`src/rtl/cpu_pkg.sv`:
```
`default_nettype none
// +--------------------------------------------------------------------+
// | cpu_pkg: shared states, instruction field positions, PC width.     |
// | Revision: 1.0                                                      |
// +--------------------------------------------------------------------+
package cpu_pkg;

  localparam int unsigned PC_W_DEF = 15;
  localparam int unsigned INSTR_W  = 16;

  localparam int unsigned C_BIT    = 15;
  localparam int unsigned A_BIT    = 12;
  localparam int unsigned CTRL_MSB = 11;
  localparam int unsigned CTRL_LSB = 6;
  localparam int unsigned DEST_A   = 5;
  localparam int unsigned DEST_D   = 4;
  localparam int unsigned DEST_M   = 3;
  localparam int unsigned J_LT     = 2;
  localparam int unsigned J_EQ     = 1;
  localparam int unsigned J_GT     = 0;

  typedef enum logic [1:0] {
    FETCH = 2'd0,
    EXEC  = 2'd1,
    WB    = 2'd2,
    HALT  = 2'd3
  } state_t;

  function automatic logic is_c_instr(input logic [INSTR_W-1:0] w);
    return w[C_BIT];
  endfunction

endpackage
`default_nettype wire

```
`src/rtl/alu_ctrl_sequencer_jump_cond.sv`:
```
`default_nettype none
// +--------------------------------------------------------------------+
// | jump_cond: decides whether a C-instruction jump is taken.          |
// | Revision: 1.0                                                      |
// +--------------------------------------------------------------------+
module jump_cond
  import cpu_pkg::*;
(
  input  logic [2:0] i_j,
  input  logic       i_zr,
  input  logic       i_ng,
  output logic       o_taken
);

  assign o_taken = (i_j[J_LT] & i_ng) |
                   (i_j[J_EQ] & i_zr) |
                   (i_j[J_GT] & ~i_zr & ~i_ng);

endmodule
`default_nettype wire

```
`src/rtl/alu_ctrl_sequencer.sv`:
```
`default_nettype none
// +--------------------------------------------------------------------+
// | alu_ctrl_sequencer: FETCH/EXEC/WB control unit for a Hack ALU.     |
// | Optional halt-on-self-jump via macro HALT_DETECT_EN.               |
// | Revision: 1.0                                                      |
// +--------------------------------------------------------------------+
module alu_ctrl_sequencer
  import cpu_pkg::*;
#(
  parameter int unsigned        PC_W     = PC_W_DEF,
  parameter logic [PC_W-1:0]    RESET_PC = '0
) (
  input  logic              clk,
  input  logic              rst_n,
  input  logic [15:0]       instr,
  input  logic              instr_valid,
  output logic              instr_ready,
  output logic [PC_W-1:0]   pc,
  input  logic [15:0]       mem_rdata,
  output logic [PC_W-1:0]   addr_m,
  output logic [15:0]       out_m,
  output logic              write_m,
  output logic [15:0]       alu_x,
  output logic [15:0]       alu_y,
  output logic              zx,
  output logic              nx,
  output logic              zy,
  output logic              ny,
  output logic              f,
  output logic              no,
  input  logic [15:0]       alu_out,
  input  logic              zr,
  input  logic              ng
`ifdef HALT_DETECT_EN
  ,
  output logic              halted
`endif
);

  state_t            r_state;
  state_t            w_state_nxt;
  logic [15:0]       r_instr;
  logic [15:0]       r_a;
  logic [15:0]       r_d;
  logic [PC_W-1:0]   r_pc;
  logic [15:0]       r_res;
  logic              r_zr;
  logic              r_ng;
  logic [15:0]       r_x_hold;
  logic [15:0]       r_y_hold;
  logic              w_taken;
  logic              w_halt;
  logic              w_is_c;

  assign w_is_c = is_c_instr(r_instr);

  jump_cond u_jump_cond (
    .i_j     (r_instr[2:0]),
    .i_zr    (r_zr),
    .i_ng    (r_ng),
    .o_taken (w_taken)
  );

`ifdef HALT_DETECT_EN
  // Unconditional jump onto its own address can never make progress.
  assign w_halt = w_is_c && (r_instr[2:0] == 3'b111) && (r_a[PC_W-1:0] == r_pc);
`else
  assign w_halt = 1'b0;
`endif

  always_ff @(posedge clk) begin
    if (!rst_n) r_state <= FETCH;
    else        r_state <= w_state_nxt;
  end

  always_comb begin
    w_state_nxt = r_state;
    case (r_state)
      FETCH: if (instr_valid) w_state_nxt = is_c_instr(instr) ? EXEC : WB;
      EXEC:  w_state_nxt = WB;
      WB:    w_state_nxt = w_halt ? HALT : FETCH;
      HALT:  w_state_nxt = HALT;
      default: w_state_nxt = FETCH;
    endcase
  end

  always_comb begin
    instr_ready = (r_state == FETCH);
    write_m     = 1'b0;
    out_m       = '0;
    {zx, nx, zy, ny, f, no} = 6'b0;
    alu_x       = r_x_hold;
    alu_y       = r_y_hold;
    if (r_state == EXEC) begin
      {zx, nx, zy, ny, f, no} = r_instr[CTRL_MSB:CTRL_LSB];
      alu_x = r_d;
      alu_y = r_instr[A_BIT] ? mem_rdata : r_a;
    end
    if (r_state == WB && w_is_c && r_instr[DEST_M]) begin
      write_m = 1'b1;
      out_m   = r_res;
    end
  end

`ifdef HALT_DETECT_EN
  assign halted = (r_state == HALT);
`endif

  assign pc     = r_pc;
  assign addr_m = r_a[PC_W-1:0];

  always_ff @(posedge clk) begin
    if (!rst_n) begin
      r_instr  <= '0;
      r_a      <= '0;
      r_d      <= '0;
      r_pc     <= RESET_PC;
      r_res    <= '0;
      r_zr     <= 1'b0;
      r_ng     <= 1'b0;
      r_x_hold <= '0;
      r_y_hold <= '0;
    end else begin
      case (r_state)
        FETCH: if (instr_valid) r_instr <= instr;
        EXEC: begin
          r_res    <= alu_out;
          r_zr     <= zr;
          r_ng     <= ng;
          r_x_hold <= alu_x;
          r_y_hold <= alu_y;
        end
        WB: begin
          if (!w_is_c) begin
            r_a  <= {1'b0, r_instr[14:0]};
            r_pc <= r_pc + PC_W'(1);
          end else begin
            if (r_instr[DEST_A]) r_a <= r_res;
            if (r_instr[DEST_D]) r_d <= r_res;
            // Jump target is the A value from before this writeback.
            if (!w_halt) r_pc <= w_taken ? r_a[PC_W-1:0] : r_pc + PC_W'(1);
          end
        end
        default: ;
      endcase
    end
  end

endmodule
`default_nettype wire

```
`config.mk`:
```
export PLATFORM = asap7
export DESIGN_NAME = alu_ctrl_sequencer
export DESIGN_NICKNAME = d
export VERILOG_FILES = /design/src/rtl/cpu_pkg.sv /design/src/rtl/alu_ctrl_sequencer_jump_cond.sv /design/src/rtl/alu_ctrl_sequencer.sv
export SDC_FILE = /design/constraint.sdc
export NUM_CORES = 1
export LEC_CHECK = 0
export ABC_AREA = 1
export BUFFER_PORTS_ARGS = -buffer_cell BUFx4_ASAP7_75t_R
export CAP_MARGIN = 10
export CORE_MARGIN = 0.75
export CORE_UTILIZATION = 30
export CORNER = BC
export DETAILED_ROUTE_END_ITERATION = 10
export HOLD_SLACK_MARGIN = 12.0
export SLEW_MARGIN = 30
export SYNTH_ARGS = -nofsm -noshare
export SYNTH_HDL_FRONTEND = slang
export SYNTH_SLANG_ARGS = --single-unit
```
`constraint.sdc`:
```
# times in ps, capacitances in fF
create_clock -name clk -period 160 [get_ports clk]
set_input_delay 0 -clock clk [delete_from_list [all_inputs] [get_ports clk]]
set_output_delay 0 -clock clk [all_outputs]
set_load 2 [all_outputs]
```
`asap7_excerpts/config.mk`:
```
# Some lines of asap7/config.mk
# A value set with ?= is a default, which the design's own settings replace.
export DONT_USE_CELLS          = *x1p*_ASAP7* *xp*_ASAP7*
export DONT_USE_CELLS          += SDF* ICG*
export MIN_ROUTING_LAYER       ?= M2
export MIN_CLK_ROUTING_LAYER   ?= M4
export MAX_ROUTING_LAYER       ?= M7
```
`asap7_excerpts/tech.lef`:
```
# Some lines of asap7/lef/asap7_tech_1x_201209.lef
LAYER M1
  TYPE ROUTING ;
  DIRECTION VERTICAL ;
  PITCH 0.036 ;
  WIDTH 0.018 ;
END M1
LAYER M2
  TYPE ROUTING ;
  DIRECTION HORIZONTAL ;
  WIDTH 0.018 ;
  PITCH 0.045 0.036 ;
END M2
LAYER M3
  TYPE ROUTING ;
  DIRECTION VERTICAL ;
  PITCH 0.036 ;
  WIDTH 0.018 ;
END M3
LAYER M4
  TYPE ROUTING ;
  DIRECTION HORIZONTAL ;
  PITCH 0.048 ;
  WIDTH 0.024 ;
END M4
LAYER M5
  TYPE ROUTING ;
  DIRECTION VERTICAL ;
  PITCH 0.048 ;
  WIDTH 0.024 ;
END M5
LAYER M6
  TYPE ROUTING ;
  DIRECTION HORIZONTAL ;
  PITCH 0.064 ;
  WIDTH 0.032 ;
END M6
LAYER M7
  TYPE ROUTING ;
  DIRECTION VERTICAL ;
  PITCH 0.064 ;
  WIDTH 0.032 ;
  TYPE ROUTING ;
  DIRECTION VERTICAL ;
END M7
# Some lines of asap7/lef/asap7sc7p5t_28_R_1x_220121a.lef
SITE asap7sc7p5t
  CLASS CORE ;
  SIZE 0.054 BY 0.270 ;
END asap7sc7p5t
```
`asap7_excerpts/setRC.tcl`:
```
# Some lines of asap7/setRC.tcl
# kohm/um and fF/um, for estimates until the routed wires are extracted.
set_layer_rc -layer M2 -resistance 4.62311E-02 -capacitance 1.84542E-01
set_layer_rc -layer M3 -resistance 3.63251E-02 -capacitance 1.53955E-01
set_layer_rc -layer M4 -resistance 2.03083E-02 -capacitance 1.89434E-01
set_layer_rc -layer M5 -resistance 1.93005E-02 -capacitance 1.71593E-01
set_layer_rc -layer M6 -resistance 1.18619E-02 -capacitance 1.76146E-01
set_layer_rc -layer M7 -resistance 1.25311E-02 -capacitance 1.47030E-01
set_wire_rc -signal -resistance 3.23151E-02 -capacitance 1.73323E-01
set_wire_rc -clock -resistance 5.13971E-02 -capacitance 1.44549E-01
```
`asap7_excerpts/cells.lib`:
```
/* Excerpt of the cell library that the flow read, with its values unchanged. Cells: for some kinds
   of gate, the type with the most total area after synthesis of the first run. It also covers part
   of the worst setup path after synthesis of the first run. Some of that path's arcs have their
   delay table, in full. All files have the units and conditions of the first. Everything else is
   left out. */
/* asap7/lib/NLDM/asap7sc7p5t_OA_RVT_FF_nldm_211120.lib.gz */
library (asap7sc7p5t_OA_RVT_FF_nldm_211120) {
  delay_model : table_lookup;
  capacitive_load_unit (1,ff);
  leakage_power_unit : "1pW";
  time_unit : "1ps";
  voltage_unit : "1V";
  nom_temperature : 0;
  nom_voltage : 0.77;
  operating_conditions (PVT_0P77V_0C) {
    process : 1;
    temperature : 0;
    voltage : 0.77;
  }
  cell (OA21x2_ASAP7_75t_R) {
    area : 0.10206;
    leakage_power () {
      value : 118.393;
    }
    pin (Y) {
      direction : output;
      function : "(A1 * B) + (A2 * B)";
    }
    pin (A1) {
      direction : input;
      capacitance : 0.618357;
    }
    pin (A2) {
      direction : input;
      capacitance : 0.64849;
    }
    pin (B) {
      direction : input;
      capacitance : 0.636321;
    }
  }
}
/* asap7/lib/NLDM/asap7sc7p5t_SIMPLE_RVT_FF_nldm_211120.lib.gz */
library (asap7sc7p5t_SIMPLE_RVT_FF_nldm_250407) {
  lu_table_template (delay_template_7x7) {
    variable_1 : input_net_transition;
    variable_2 : total_output_net_capacitance;
  }
  cell (NAND2x1_ASAP7_75t_R) {
    area : 0.08748;
    cell_leakage_power : 73.0228;
    leakage_power () {
      value : 73.0228;
    }
    pin (Y) {
      direction : output;
      function : "(!A) + (!B)";
      timing () {
        related_pin : "A";
        timing_sense : negative_unate;
        timing_type : combinational;
        cell_rise (delay_template_7x7) {
          index_1 ("5, 10, 20, 40, 80, 160, 320");
          index_2 ("0.72, 1.44, 2.88, 5.76, 11.52, 23.04, 46.08");
          values ( \
            "7.75494, 9.7572, 13.6493, 21.2951, 36.4812, 66.7706, 127.311", \
            "9.39398, 11.4082, 15.3268, 23.0008, 38.2052, 68.507, 129.047", \
            "12.2943, 14.6909, 18.764, 26.4519, 41.6977, 72.0438, 132.584", \
            "16.4925, 19.5726, 24.8797, 33.49, 48.736, 79.0879, 139.679", \
            "22.6271, 26.6672, 33.6571, 44.9163, 62.784, 93.2773, 153.858", \
            "31.9254, 37.2873, 46.4897, 61.2265, 84.8613, 121.191, 182.38", \
            "47.13, 54.009, 65.6682, 85.2453, 116.418, 164.373, 238.201" \
          );
        }
      }
    }
    pin (A) {
      direction : input;
      capacitance : 1.07898;
    }
    pin (B) {
      direction : input;
      capacitance : 1.08055;
    }
  }
}
/* asap7/lib/NLDM/asap7sc7p5t_SEQ_RVT_FF_nldm_220123.lib */
library (asap7sc7p5t_SEQ_RVT_FF_nldm_220123) {
  lu_table_template (delay_template_7x7) {
    variable_1 : input_net_transition;
    variable_2 : total_output_net_capacitance;
  }
  cell (DFFHQNx1_ASAP7_75t_R) {
    area : 0.2916;
    leakage_power () {
      value : 150.698;
    }
    pin (QN) {
      direction : output;
      function : "IQN";
      timing () {
        related_pin : "CLK";
        timing_sense : non_unate;
        timing_type : rising_edge;
        cell_rise (delay_template_7x7) {
          index_1 ("5, 10, 20, 40, 80, 160, 320");
          index_2 ("0.72, 1.44, 2.88, 5.76, 11.52, 23.04, 46.08");
          values ( \
            "33.7549, 37.0862, 42.5329, 51.6495, 67.6078, 98.0141, 158.312", \
            "35.3278, 38.6193, 44.0722, 53.2093, 69.1807, 99.5755, 159.863", \
            "37.8917, 41.225, 46.6707, 55.7888, 71.7458, 102.15, 162.447", \
            "41.5975, 44.9369, 50.3807, 59.4977, 75.4545, 105.863, 166.15", \
            "46.4214, 49.7606, 55.2055, 64.3239, 80.2705, 110.691, 170.977", \
            "52.6827, 56.0193, 61.4665, 70.5944, 86.5556, 116.977, 177.287", \
            "60.1412, 63.481, 68.9239, 78.0464, 94.0076, 124.42, 184.711" \
          );
        }
      }
    }
    pin (CLK) {
      direction : input;
      capacitance : 0.52201;
    }
    pin (D) {
      direction : input;
      capacitance : 0.62135;
    }
    ff (IQN,IQNN) {
      clocked_on : "CLK";
      next_state : "!D";
    }
  }
}
```
### After elaboration in Yosys (flattened, before gate mapping)

Index checks and enable logic that the tools add are counted.

| word-level totals | value |
|---|---|
| word-level logic and storage cells | 48 |
| register bits | 115 |

| operators by class | value |
|---|---|
| $add $sub $neg | 1 |
| muxes and demuxes | 18 |
| reduce and logical (&&, ||, !) cells | 6 |
| bitwise operators | 8 |
| equal/unequal tests | 5 |

Operators by type and width:

| operator | count |
|---|---|
| two-way mux 16 bit | 6 |
| two-way mux 15 bit | 2 |
| adder 15 x 1 -> 15 bit (second input constant) | 1 |
| one-hot mux 2 bit (4 select lines) | 1 |
| two-way mux 1 bit | 7 |
| AND 1 bit | 4 |
| == test 2 bit (second input constant) | 2 |
| two-way mux 2 bit | 2 |
| inequality test 2 bit (second input constant) | 2 |
| AND reduction 2 bit | 2 |
| AND reduction 3 bit | 1 |
| == test 2 x 1 -> 1 bit (second input constant) | 1 |
| logical AND 1 bit | 2 |
| zero test 2 bit | 1 |
| NOT 1 bit | 2 |
| bitwise OR 1 bit | 2 |

### Logic depth before layout (Yosys ltp)

Gate-level depths: netlist of the first run.

| logic depth | value |
|---|---|
| word-level depth | 6 |
| depth in mapped cells | 8 |
| gate-level depth less buffers | 8 |

### Modules after synthesis

A second synthesis of the first run with hierarchy kept.

| unflattened totals | value |
|---|---|
| cells, all modules | 668 |
| area, all modules | 83.427 sq um |

Modules (own cells, without submodules):

| module | instances | cells each | area an instance (sq um) |
|---|---|---|---|
| alu_ctrl_sequencer | 1 | 664 | 82.844 |
| jump_cond | 1 | 4 | 0.583 |

### Worst setup path before layout of the first run

Ideal clock, no wire load.

| timing path | value |
|---|---|
| path type | register to register |
| start | reg r_pc[0] (netlist: pc[0]) |
| end | reg r_pc[13] (netlist: pc[13]) |
| cell stages (with the launch flop) | 9 |
| arrival time | 163.6 ps |
| library setup time | 13.9 ps |
| period minus slack after synthesis | 177.5 ps |
| required time | 146.1 ps |
| slack | -17.5 ps |
| cells stage by stage | DFFHQNx1 -> NOR2x1 -> NAND2x1 -> NOR2x1 -> NAND2x1 -> INVx1 -> OAI21x1 -> NAND2x1 -> AOI21x1 |

| between the ends | value |
|---|---|
| word-level cells in the longest chain between the ends | 3 |

RTL lines:

| what | RTL line | source |
|---|---|---|
| start, declared | alu_ctrl_sequencer.sv:45 | `logic [PC_W-1:0] r_pc;` |
| start signal, assigned | alu_ctrl_sequencer.sv:136 | `r_pc <= r_pc + PC_W'(1);` |
| start signal, assigned | alu_ctrl_sequencer.sv:141 | `if (!w_halt) r_pc <= w_taken ? r_a[PC_W-1:0] : r_pc + PC_W'(1);` |
| adder 15 x 1 -> 15 bit (*) | alu_ctrl_sequencer.sv:136, alu_ctrl_sequencer.sv:141 |  |
| two-way mux 15 bit | alu_ctrl_sequencer.sv:141 |  |
| two-way mux 15 bit (*) | alu_ctrl_sequencer.sv:134 | `if (!w_is_c) begin` |

Mark *: on every way between the ends. The rest lies on a longest branch, timed or not.
A chain may end at the register's enable or synchronous reset.

### Final worst setup path of the first run

| timing path | value |
|---|---|
| start | reg r_state[0] |
| end | out alu_y[9] |

| between the ends | value |
|---|---|
| word-level cells in the longest chain between the ends | 2 |

RTL lines:

| what | RTL line | source |
|---|---|---|
| start, declared | alu_ctrl_sequencer.sv:40 | `state_t r_state;` |
| start signal, assigned | alu_ctrl_sequencer.sv:73 | `else r_state <= w_state_nxt;` |
| == test 2 x 1 -> 1 bit | alu_ctrl_sequencer.sv:94 | `if (r_state == EXEC) begin` |
| two-way mux 16 bit | alu_ctrl_sequencer.sv:94 |  |
| end, declared | alu_ctrl_sequencer.sv:24 | `output logic [15:0] alu_y,` |

No other way between the ends.

### Cells and area after synthesis of the first run, for the excerpt's cell types

Instances and area:

| library cell | count | area (sq um) |
|---|---|---|
| DFFHQNx1 | 115 | 33.534 |
| OA21x2 | 81 | 8.267 |
| NAND2x1 | 79 | 6.911 |
| types not in the excerpt (21) | 410 | 36.144 |
| total | 685 | 84.856 |

### Cell delays on the worst setup path before layout of the first run

Ideal clock, no wire load.

| launch | value |
|---|---|
| path type | register to register |
| launch clock arrival | 0.0 ps |

Arcs:

| library cell | pins | edges | input slew (ps) | fanout | output load (fF) | arc delay (ps) | arrival at the output (ps) |
|---|---|---|---|---|---|---|---|
| DFFHQNx1 | CLK -> QN | rise -> rise | 0.0 | 3 | 2.37 | 39.1 | 39.1 |
| NOR2x1 | A -> Y | rise -> fall | 22.9 | 4 | 4.35 | 21.2 | 60.2 |
| NAND2x1 | A -> Y | fall -> rise | 28.0 | 4 | 4.46 | 25.6 | 85.9 |
| NOR2x1 | B -> Y | rise -> fall | 34.7 | 4 | 4.59 | 23.7 | 109.5 |
| NAND2x1 | A -> Y | fall -> rise | 29.7 | 2 | 1.76 | 18.1 | 127.6 |
| INVx1 | A -> Y | rise -> fall | 20.6 | 1 | 1.22 | 9.4 | 137.0 |
| OAI21x1 | A1 -> Y | fall -> rise | 11.2 | 1 | 1.08 | 10.4 | 147.4 |
| NAND2x1 | B -> Y | rise -> fall | 13.7 | 1 | 1.09 | 7.7 | 155.2 |
| AOI21x1 | A2 -> Y | fall -> rise | 9.7 | 1 | 0.62 | 8.4 | 163.6 |

| end of the path | value |
|---|---|
| arrival time | 163.6 ps |
| required time | 146.1 ps |
| slack | -17.5 ps |

==> results.yml, run 1 <==
power_and_ir_drop:
  p_int_mw: 2.50
  powerDensity_nw_per_um2: 25300
  ir_drop_v: 0.00939
  pwr-share-comb: 0.215
  p_sw_uw: 970
  p_sw_frac: 0.279
  clkPwrFrac: 0.438
  seqPwrFrac: 0.347
  p_leak_nw: 101
  p_total_mw: 3.47
cells_and_area:
  multi_input_area_um2: 44.3
  fin_area_um2: 137
  fill_cells: 1359
  num_antenna_cells: 0
  syn_to_final_growth_pct: 61.8
  final_util: 0.488
  nets: 1162
  area.sequential_um2: 33.5
  drive_gt1_frac: 0.610
critical_path:
  crit_arrival_ps: 213
  start_kind: "register"
  critPathMaxStageDelay_ps: 46
  crit_family: "buffers and inverters"
  crit_cells: 6
  worst_ep_required_time_ps: 160
  worst_path_max_delay_cell: "DFFHQNx2"
  path_max_fanout: 8
  worst-r2r-cell-count: 9
  path_cells: "BUFx6f, NOR2x2, INVx5, BUFx12f, AOI22x1, BUFx4f"
  critPathKind: "reg -> out"
  crit_buf_inv: 4
  setup.worst_path.end_class: "primary output"
yosys:
  syn_inst: 685
  seq_area_frac_synth: 0.395
  synthTopCellsByCount: "DFFHQNx1 (115), OA21x2 (81), NAND2x1 (79), INVx1 (75), BUFx2 (57)"
  synthTopCellsByArea: "DFFHQNx1 (40%), OA21x2 (9.7%), NAND2x1 (8.1%)"
  synth-main-ff-cell: "DFFHQNx1"
  synth_area_per_cell_um2: 0.124
  yosysMostFrequentCell: "DFFHQNx1"
  async_reset_ff_frac: 0
  syn_area_um2: 84.9
  ys_ff_latch: 115
  yosys.cell_types.count: 24
  yosysTopAreaCell: "DFFHQNx1"
  synth_warnings: 1
  syn_nets: 738
  yosysTopAreaCellShare: 0.395
outcome:
  status: "finished, violations left"
  violations: "negative setup slack"
min_path:
  hold_path_depth: 7
  hold_path_class: "in -> reg"
global_route:
  grt_pass1_wl_mm: 3.71
  grt_max_degree: 51
  use_m2: 0.198
  grtUsageTotal: 0.0872
  top_usage_layer: "M2"
  grt_pass1_vias: 7225
  grtUsagem3: 0.177
  use_m4: 0.0263
  grt-ovfl-total: 0
drt:
  vias: 7747
  first_pass_iters: 4
  drt_iter0_drc: 141
  drt_wl_total_mm: 2.50
  vias_per_cell: 6.22
  wl_per_cell_um: 2.01
  antenna_left: 0
  route.detailed.drc: 0
sta:
  hold_viol: 0
  slew_viol_final: 0
  rsz0062_at_grt: "yes"
  tightest_slew_ps: 98.0
  setup_viol: 133
  slew_headroom: 0.694
  fin_crit_ps: 213
  hold-worst-slack_ps: 13.0
  setup_ws_ps: -52.5
  fin_skew_ps: 5.71
  finalCritPeriodShare: 1.33
  max_freq_mhz: 4700
placement:
  place_hpwl_mm: 1.56
  portBuffers: 138
  globalplace.congestion: 0.563
  placed_area_um2: 104
floorplanning:
  die_x_um: 18.3
  initial_utilization: 0.302
  num_rows: 62
  die-area_um2: 336
  die_y_um: 18.3
  core_area_um2: 281
  pin_count: 139
clock_network:
  cts_buffers: 17
  clock_sinks: 115
  clock_latency_ps: 64
  cts.path.max_buffers: 2
  cts_max_level: 4
  clk_pin_slew_ps: 13
  cts.root.buffer_cell: "BUFx4"
  tritoncts: "built"
job:
  maxCapViolCount: 0
sequential cells by signal, indices dropped and copies added, names as in the netlist:
name      flops
r_zr          1
r_a          16
r_instr      16
r_y_hold     16
r_x_hold     16
r_d          16
r_state       2
r_ng          1
pc           15
r_res        16
layout by cell type (no fill, tap or decap), types with 2 or more instances in the layout:
cell,count
BUFx12f,11
NAND2x1,69
INVx5,2
OAI21x1,23
NAND2x2,12
BUFx4f,57
NOR2x1,40
CKINVDCx5p33,5
BUFx3,41
AOI21x1,47
AND3x4,2
BUFx10,16
BUFx2,235
DFFHQNx1,114
OA21x2,81
INVx6,3
INVx3,2
AND3x1,39
INVx8,3
INVx2,7
BUFx6f,42
BUFx24,3
AOI22x1,16
AND2x2,38
NOR2x2,4
INVx1,66
AND2x4,3
OA211x2,30
BUFx4,83
AO21x1,21
metrics by stage:
| stage | worst slack, ps | TNS [ps] | cells |
|---|---|---|---|
| after floorplan | -15.7 | -361 | 685 |
| after global placement | -1.17 | -3.53 | 943 |
| after detailed placement | -2.34 | -22.8 | 943 |
| after CTS | -51.8 | -2709 | 1190 |
| after global routing | -60.4 | -4547 | 1246 |
| final | -52.5 | -3825 | 1246 |
routing by layer:
metal	vias to the layer above	routed length (um)	part of all wire
M4	77	184	0.074
M6	0	0	0
M2	4186	1020	0.41
M7	-	0	0
M5	0	58	0.023
M1	3086	-	-
M3	398	1240	0.50
power by group through the flow:
stage / logic [mW] / registers (mW) / clock network (mW)
finish: 0.746 / 1.21 / 1.52
global route: 0.772 / 1.21 / 1.57
CTS: 0.675 / 1.21 / 1.53
detailed placement: 0.528 / 1.24 / 0
global placement: 0.529 / 1.24 / 0
floorplan: 0.352 / 1.23 / 0
path summary, 6_finish.rpt:
| path | startpoint | to | slack [ps] |
|---|---|---|---|
| min | mem_rdata[4] | r_y_hold[4]$_SDFFE_PN0P_ | 13 |
| max reg2reg | r_state[0]$_SDFFE_PN0P_ | r_instr[12]$_SDFFE_PN0P_ | -31 |
| max | r_state[0]$_SDFFE_PN0P_ | alu_y[9] | -53 |
| min reg2reg | r_x_hold[6]$_SDFFE_PN0P_ | r_x_hold[6]$_SDFFE_PN0P_ | 49 |
repair_timing:
item                                    in CTS  in global routing
setup buffers                               12                 19
endpoints found under the setup margin      64                160
pin swaps                                   18                 37
hold buffers                               199                 35
resized for setup                          114                 58
hold endpoints to repair                    94                 22
gates cloned                                 5                  8
worst reg2reg max path, delay by kind of cell, from the launching register on:
kind / cells / stage delay (ps)
AO/OA/AOI/OAI: 2 / 34
AND/OR/NAND/NOR: 1 / 22
flip-flops: 1 / 46
buffers and inverters: 6 / 79
cells by family after synthesis:
group           share of synthesized area
xor+xnor                          0.00189
flops                               0.395
simple gates                        0.217
compound gates                      0.289
buf+inv                            0.0964
area by class of cell:
cell class | count | area share
Sequential cell | 115 | 0.244
Clock buffer | 20 | 0.0341
Tap cell | 124 | 0.0263
Timing Repair Buffer | 468 | 0.326
Clock inverter | 12 | 0.0194
Multi-Input combinational cell | 430 | 0.323
Inverter | 77 | 0.0271
Power figures use the tool's default switching activity.
==> run 2, diff against run 1 <==
==> constraint.sdc (replaced) <==
# times in ps, capacitances in fF
create_clock -name clk -period 160 [get_ports clk]
set_input_delay 0 -clock clk [delete_from_list [all_inputs] [get_ports clk]]
set_output_delay 0 -clock clk [all_outputs]
set_load 1 [all_outputs]
==> results.yml, run 2 (synthesis gave the netlist of run 1 again) <==
clock_network:
  clk_pin_slew_ps: 12
  cts_buffers: 17
  cts.path.max_buffers: 2
  clock_latency_ps: 62
  cts.root.buffer_cell: "BUFx4"
  cts_max_level: 4
  clock_sinks: 115
  tritoncts: "built"
placement:
  portBuffers: 138
  globalplace.congestion: 0.561
  dp_slack_ps: -7.79
  place_hpwl_mm: 1.58
power_and_ir_drop:
  p_total_mw: 3.37
  ir_drop_v: 0.0106
  powerDensity_nw_per_um2: 24600
  pwr-share-comb: 0.216
  p_sw_frac: 0.272
  p_leak_nw: 100
  p_sw_uw: 916
  seqPwrFrac: 0.358
  clkPwrFrac: 0.426
  p_int_mw: 2.45
sta:
  finalCritPeriodShare: 1.27
  hold-worst-slack_ps: 13.9
  setup_ws_ps: -43.2
  tightest_slew_ps: 71.1
  slew_viol_final: 0
  fin_crit_ps: 203
  hold_viol: 0
  fin_tns_setup_ps: -2594
  max_freq_mhz: 4920
  slew_headroom: 0.778
  rsz0062_at_grt: "yes"
  setup_viol: 101
  fin_skew_ps: 3.79
critical_path:
  worst_ep_required_time_ps: 160
  worst-r2r-cell-count: 8
  setup.worst_path.end_class: "primary output"
  r2r_setup_slack_ps: -19
  path_max_fanout: 8
  r2r-end: "r_d[8]$_SDFFE_PN0P_"
  critPathKind: "reg -> out"
  critical_path.endpoint: "alu_y[5]"
  crit_arrival_ps: 203
  startpoint: "r_state[0]$_SDFFE_PN0P_"
  r2r-start: "r_state[1]$_SDFFE_PN0P_"
  start_kind: "register"
job:
  maxCapViolCount: 0
global_route:
  grt_pass1_wl_mm: 3.65
  grt-ovfl-total: 0
  grtUsageTotal: 0.0853
  grt_max_degree: 52
  grt_pass1_vias: 7219
outcome:
  violations: "negative setup slack"
  status: "finished, violations left"
floorplanning:
  core_area_um2: 281
  num_rows: 62
  die_x_um: 18.3
  die-area_um2: 336
  pin_count: 139
  die_y_um: 18.3
  initial_utilization: 0.302
drt:
  first_pass_iters: 4
  wl_m3_mm: 1.20
  wl_per_cell_um: 1.96
  drt_wl_total_mm: 2.45
  vias_per_cell: 6.21
  top_layer_used: "M5"
  antenna_left: 0
  vias: 7739
  m4_length_um: 195
  route.detailed.drc: 0
  wl_m2_um: 991
  drt_iter0_drc: 111
cells_and_area:
  layout_common_cells: "BUFx2 (233), DFFHQNx1 (115), BUFx4 (83)"
  mostFrequentLayoutCell: "BUFx2"
  drive_gt1_frac: 0.610
  area.sequential_um2: 33.5
  num_antenna_cells: 0
  multi_input_area_um2: 44.5
  fill_cells: 1358
  nets: 1163
  syn_to_final_growth_pct: 61.1
min_path:
  hold_path_class: "in -> reg"
==> run 2: cell count changes in the layout (fill, tap and decap cells not counted), moves of 2 or more <==
| cell | previous run | this run |
|---|---|---|
| BUFx4f | 57 | 54 |
| BUFx6f | 42 | 38 |
| INVx2 | 7 | 5 |
| BUFx2 | 235 | 233 |
| INVx3 | 2 | 5 |
| INVx8 | 3 | 0 |
| BUFx3 | 41 | 50 |
| INVx1 | 66 | 68 |
==> run 2: through the flow <==
| step | util | std cells | cell area [um2] |
|---|---|---|---|
| 2_1_floorplan | - | 685 | 85.5 |
| 3_5_place_dp | 0.374 | 950 | 105 |
| 5_1_grt | 0.486 | 1247 | 137 |
| 4_1_cts | 0.459 | 1190 | 129 |
| 6_report | 0.486 | 1247 | 137 |
| 3_3_place_gp | 0.374 | 950 | 105 |
==> run 2: what timing repair did <==
item                       CTS  global route
hold buffers               200            31
resized for setup           78            81
hold endpoints to repair    87            22
setup endpoints to repair   62           118
pin swaps                    4            53
setup buffers                7            18
cloned                       2            10
==> run 2: per-layer routing <==
layer  track usage  vias to the layer above
M7               0                        -
M6               0                        0
M5          0.0207                        0
M4          0.0264                       85
M3           0.170                      434
M2           0.198                     4132
M1               -                     3088
==> run 2: worst min-delay path by stage <==
stage,cells past startpoint,end,slack (ps),startpoint
floorplan,1,r_state[1]$_SDFFE_PN0P_,1,instr[15]
global placement,2,r_state[1]$_SDFFE_PN0P_,19,instr[15]
detailed placement,2,r_state[1]$_SDFFE_PN0P_,20,instr[15]
CTS,4,r_res[2]$_SDFFE_PN0P_,-16,alu_out[2]
global route,7,r_y_hold[12]$_SDFFE_PN0P_,13,mem_rdata[12]
finish,7,r_y_hold[4]$_SDFFE_PN0P_,14,mem_rdata[4]
==> run 2: worst max-delay path, cell delays in order, from the launching register on <==
cell and delay, ps:
DFFHQNx1 41, BUFx3 18, NOR2x2 12, INVx4 15, BUFx6f 20, AOI22x1 15, BUFx4f 16
==> run 2: layout make-up <==
class | instances | share of cell area
multi-input combinational | 430 | 0.325
sequential | 115 | 0.245
clock buffer | 20 | 0.0327
tap | 124 | 0.0264
inverter | 77 | 0.0263
clock inverter | 12 | 0.0167
timing repair buffer | 469 | 0.327
==> run 2: power groups by stage <==
stage	logic (mW)	registers [mW]	clock network, mW
floorplan	0.336	1.23	0
global placement	0.517	1.24	0
finish	0.727	1.21	1.43
detailed placement	0.516	1.24	0
global route	0.755	1.21	1.48
CTS	0.649	1.21	1.44
==> run 3, diff against run 2 <==
--- a/config.mk
+++ b/config.mk
@@ -8,11 +8,14 @@
 export ABC_AREA = 1
 export BUFFER_PORTS_ARGS = -buffer_cell BUFx4_ASAP7_75t_R
 export CAP_MARGIN = 10
-export CORE_MARGIN = 0.75
+export CELL_PAD_IN_SITES_DETAIL_PLACEMENT = 0
+export CELL_PAD_IN_SITES_GLOBAL_PLACEMENT = 2
 export CORE_UTILIZATION = 30
 export CORNER = BC
 export DETAILED_ROUTE_END_ITERATION = 10
 export HOLD_SLACK_MARGIN = 12.0
+export PLACE_DENSITY_LB_ADDON = 0.1
+export SETUP_SLACK_MARGIN = 30.0
 export SLEW_MARGIN = 30
 export SYNTH_ARGS = -nofsm -noshare
 export SYNTH_HDL_FRONTEND = slang
==> results.yml, run 3 (synthesis gave the netlist of run 1 again) <==
sta:
  slew_viol_final: 0
  slew_headroom: 0.784
  setup_viol: 125
  hold_viol: 0
  fin_skew_ps: 3.70
  max_freq_mhz: 4820
  fin_tns_setup_ps: -3467
  setup_ws_ps: -47.4
  finalCritPeriodShare: 1.30
  tightest_slew_ps: 69.1
  fin_crit_ps: 207
  rsz0062_at_grt: "yes"
clock_network:
  cts_buffers: 17
  cts.root.buffer_cell: "BUFx4"
  clock_latency_ps: 62
  clk_pin_slew_ps: 12
  tritoncts: "built"
  clock_sinks: 115
  cts_max_level: 4
  cts.path.max_buffers: 2
drt:
  wl_per_cell_um: 1.98
  vias_per_cell: 6.01
  drt_iter0_drc: 51
  first_pass_iters: 3
  route.detailed.drc: 0
  antenna_left: 0
  drt_wl_total_mm: 2.59
  vias: 7844
placement:
  globalplace.congestion: 0.538
  place_hpwl_mm: 1.75
  portBuffers: 138
  dp_slack_ps: -5.64
power_and_ir_drop:
  p_int_mw: 2.57
  clkPwrFrac: 0.425
  p_sw_frac: 0.259
  seqPwrFrac: 0.347
  ir_drop_v: 0.00801
  p_sw_uw: 900
  p_total_mw: 3.47
  pwr-share-comb: 0.228
  powerDensity_nw_per_um2: 24100
  p_leak_nw: 113
floorplanning:
  initial_utilization: 0.308
  num_rows: 61
  core_area_um2: 276
  die_x_um: 18.8
  die-area_um2: 354
  die_y_um: 18.8
  pin_count: 139
global_route:
  grt_pass1_vias: 7318
  grt_pass1_wl_mm: 3.88
  grt-ovfl-total: 0
  grtUsageTotal: 0.0865
  grt_max_degree: 66
critical_path:
  setup.worst_path.end_class: "primary output"
  path_max_fanout: 4
  start_kind: "register"
  r2r_setup_slack_ps: -29
  worst_ep_required_time_ps: 160
  crit_arrival_ps: 207
  critPathKind: "reg -> out"
outcome:
  violations: "negative setup slack"
  status: "finished, violations left"
cells_and_area:
  layout_common_cells: "BUFx2 (232), DFFHQNx1 (102), BUFx3 (100)"
  mostFrequentLayoutCell: "BUFx2"
  syn_to_final_growth_pct: 70.1
  num_antenna_cells: 0
  nets: 1223
  drive_gt1_frac: 0.667
min_path:
  hold_path_class: "in -> reg"
job:
  maxCapViolCount: 0
## run 3: cell count changes in the layout (fill, tap and decap cells not counted), sizes merged
cell,delta
BUF,+62
CKINVDC,-4
INV,+2
## run 3: what timing repair did
item	4_1_cts	5_1_grt
hold buffers	208	22
hold endpoints to repair	88	18
gates resized for setup	163	104
cloned	9	4
setup buffers	45	38
pin swaps	12	29
endpoints found under the setup margin	200	201
## run 3: stage by stage
stage	instances	utilization	area, um2	hold WS, ps
2_1_floorplan	685	-	85.9	1.20
3_3_place_gp	947	0.383	106	21.3
3_5_place_dp	947	0.383	106	21.0
4_1_cts	1241	0.491	135	-12.4
5_1_grt	1305	0.523	144	12.8
6_report	1305	0.523	144	13.6
## run 3: per-layer routing
metal / GRT usage / vias up / wire [um]
M2: 0.214 / 4254 / 1190
M7: 0 / - / 0
M5: 0.0191 / 0 / 51
M1: - / 3208 / -
M4: 0.0241 / 62 / 139
M3: 0.165 / 320 / 1210
M6: 0 / 0 / 0
## run 3: path summary, 6_finish.rpt
kind	cells after the start	startpoint	end
worst min-delay path	7	mem_rdata[14]	r_y_hold[14]$_SDFFE_PN0P_
worst max-delay path	6	r_state[0]$_SDFFE_PN0P_	alu_x[14]
worst max register to register	9	r_state[0]$_SDFFE_PN0P_	r_d[8]$_SDFFE_PN0P_
worst min register to register	2	r_x_hold[7]$_SDFFE_PN0P_	r_x_hold[7]$_SDFFE_PN0P_
## run 3: power groups by stage
stage                     combinational (mW)  clock [mW]  sequential [mW]
after global placement                 0.520           0             1.24
final                                  0.790        1.48             1.20
after floorplan                        0.340           0             1.23
after CTS                              0.695        1.49             1.21
after global routing                   0.822        1.53             1.21
after detailed placement               0.521           0             1.24
## run 3: layout make-up
class	instances	area (um2)
Multi-Input combinational cell	430	45.1
Clock buffer	22	4.99
Timing Repair Buffer	529	51.6
Tap cell	122	3.56
Inverter	77	4.20
Clock inverter	10	1.18
Fill cell	1446	131
Sequential cell	115	33.7
## run 3: critical path, cell delays in order, from the launching register on
cell	delay, ps
DFFHQNx2	46
BUFx3	19
INVx3	9
BUFx2	18
AND3x1	22
AOI21x1	10
BUFx4	20
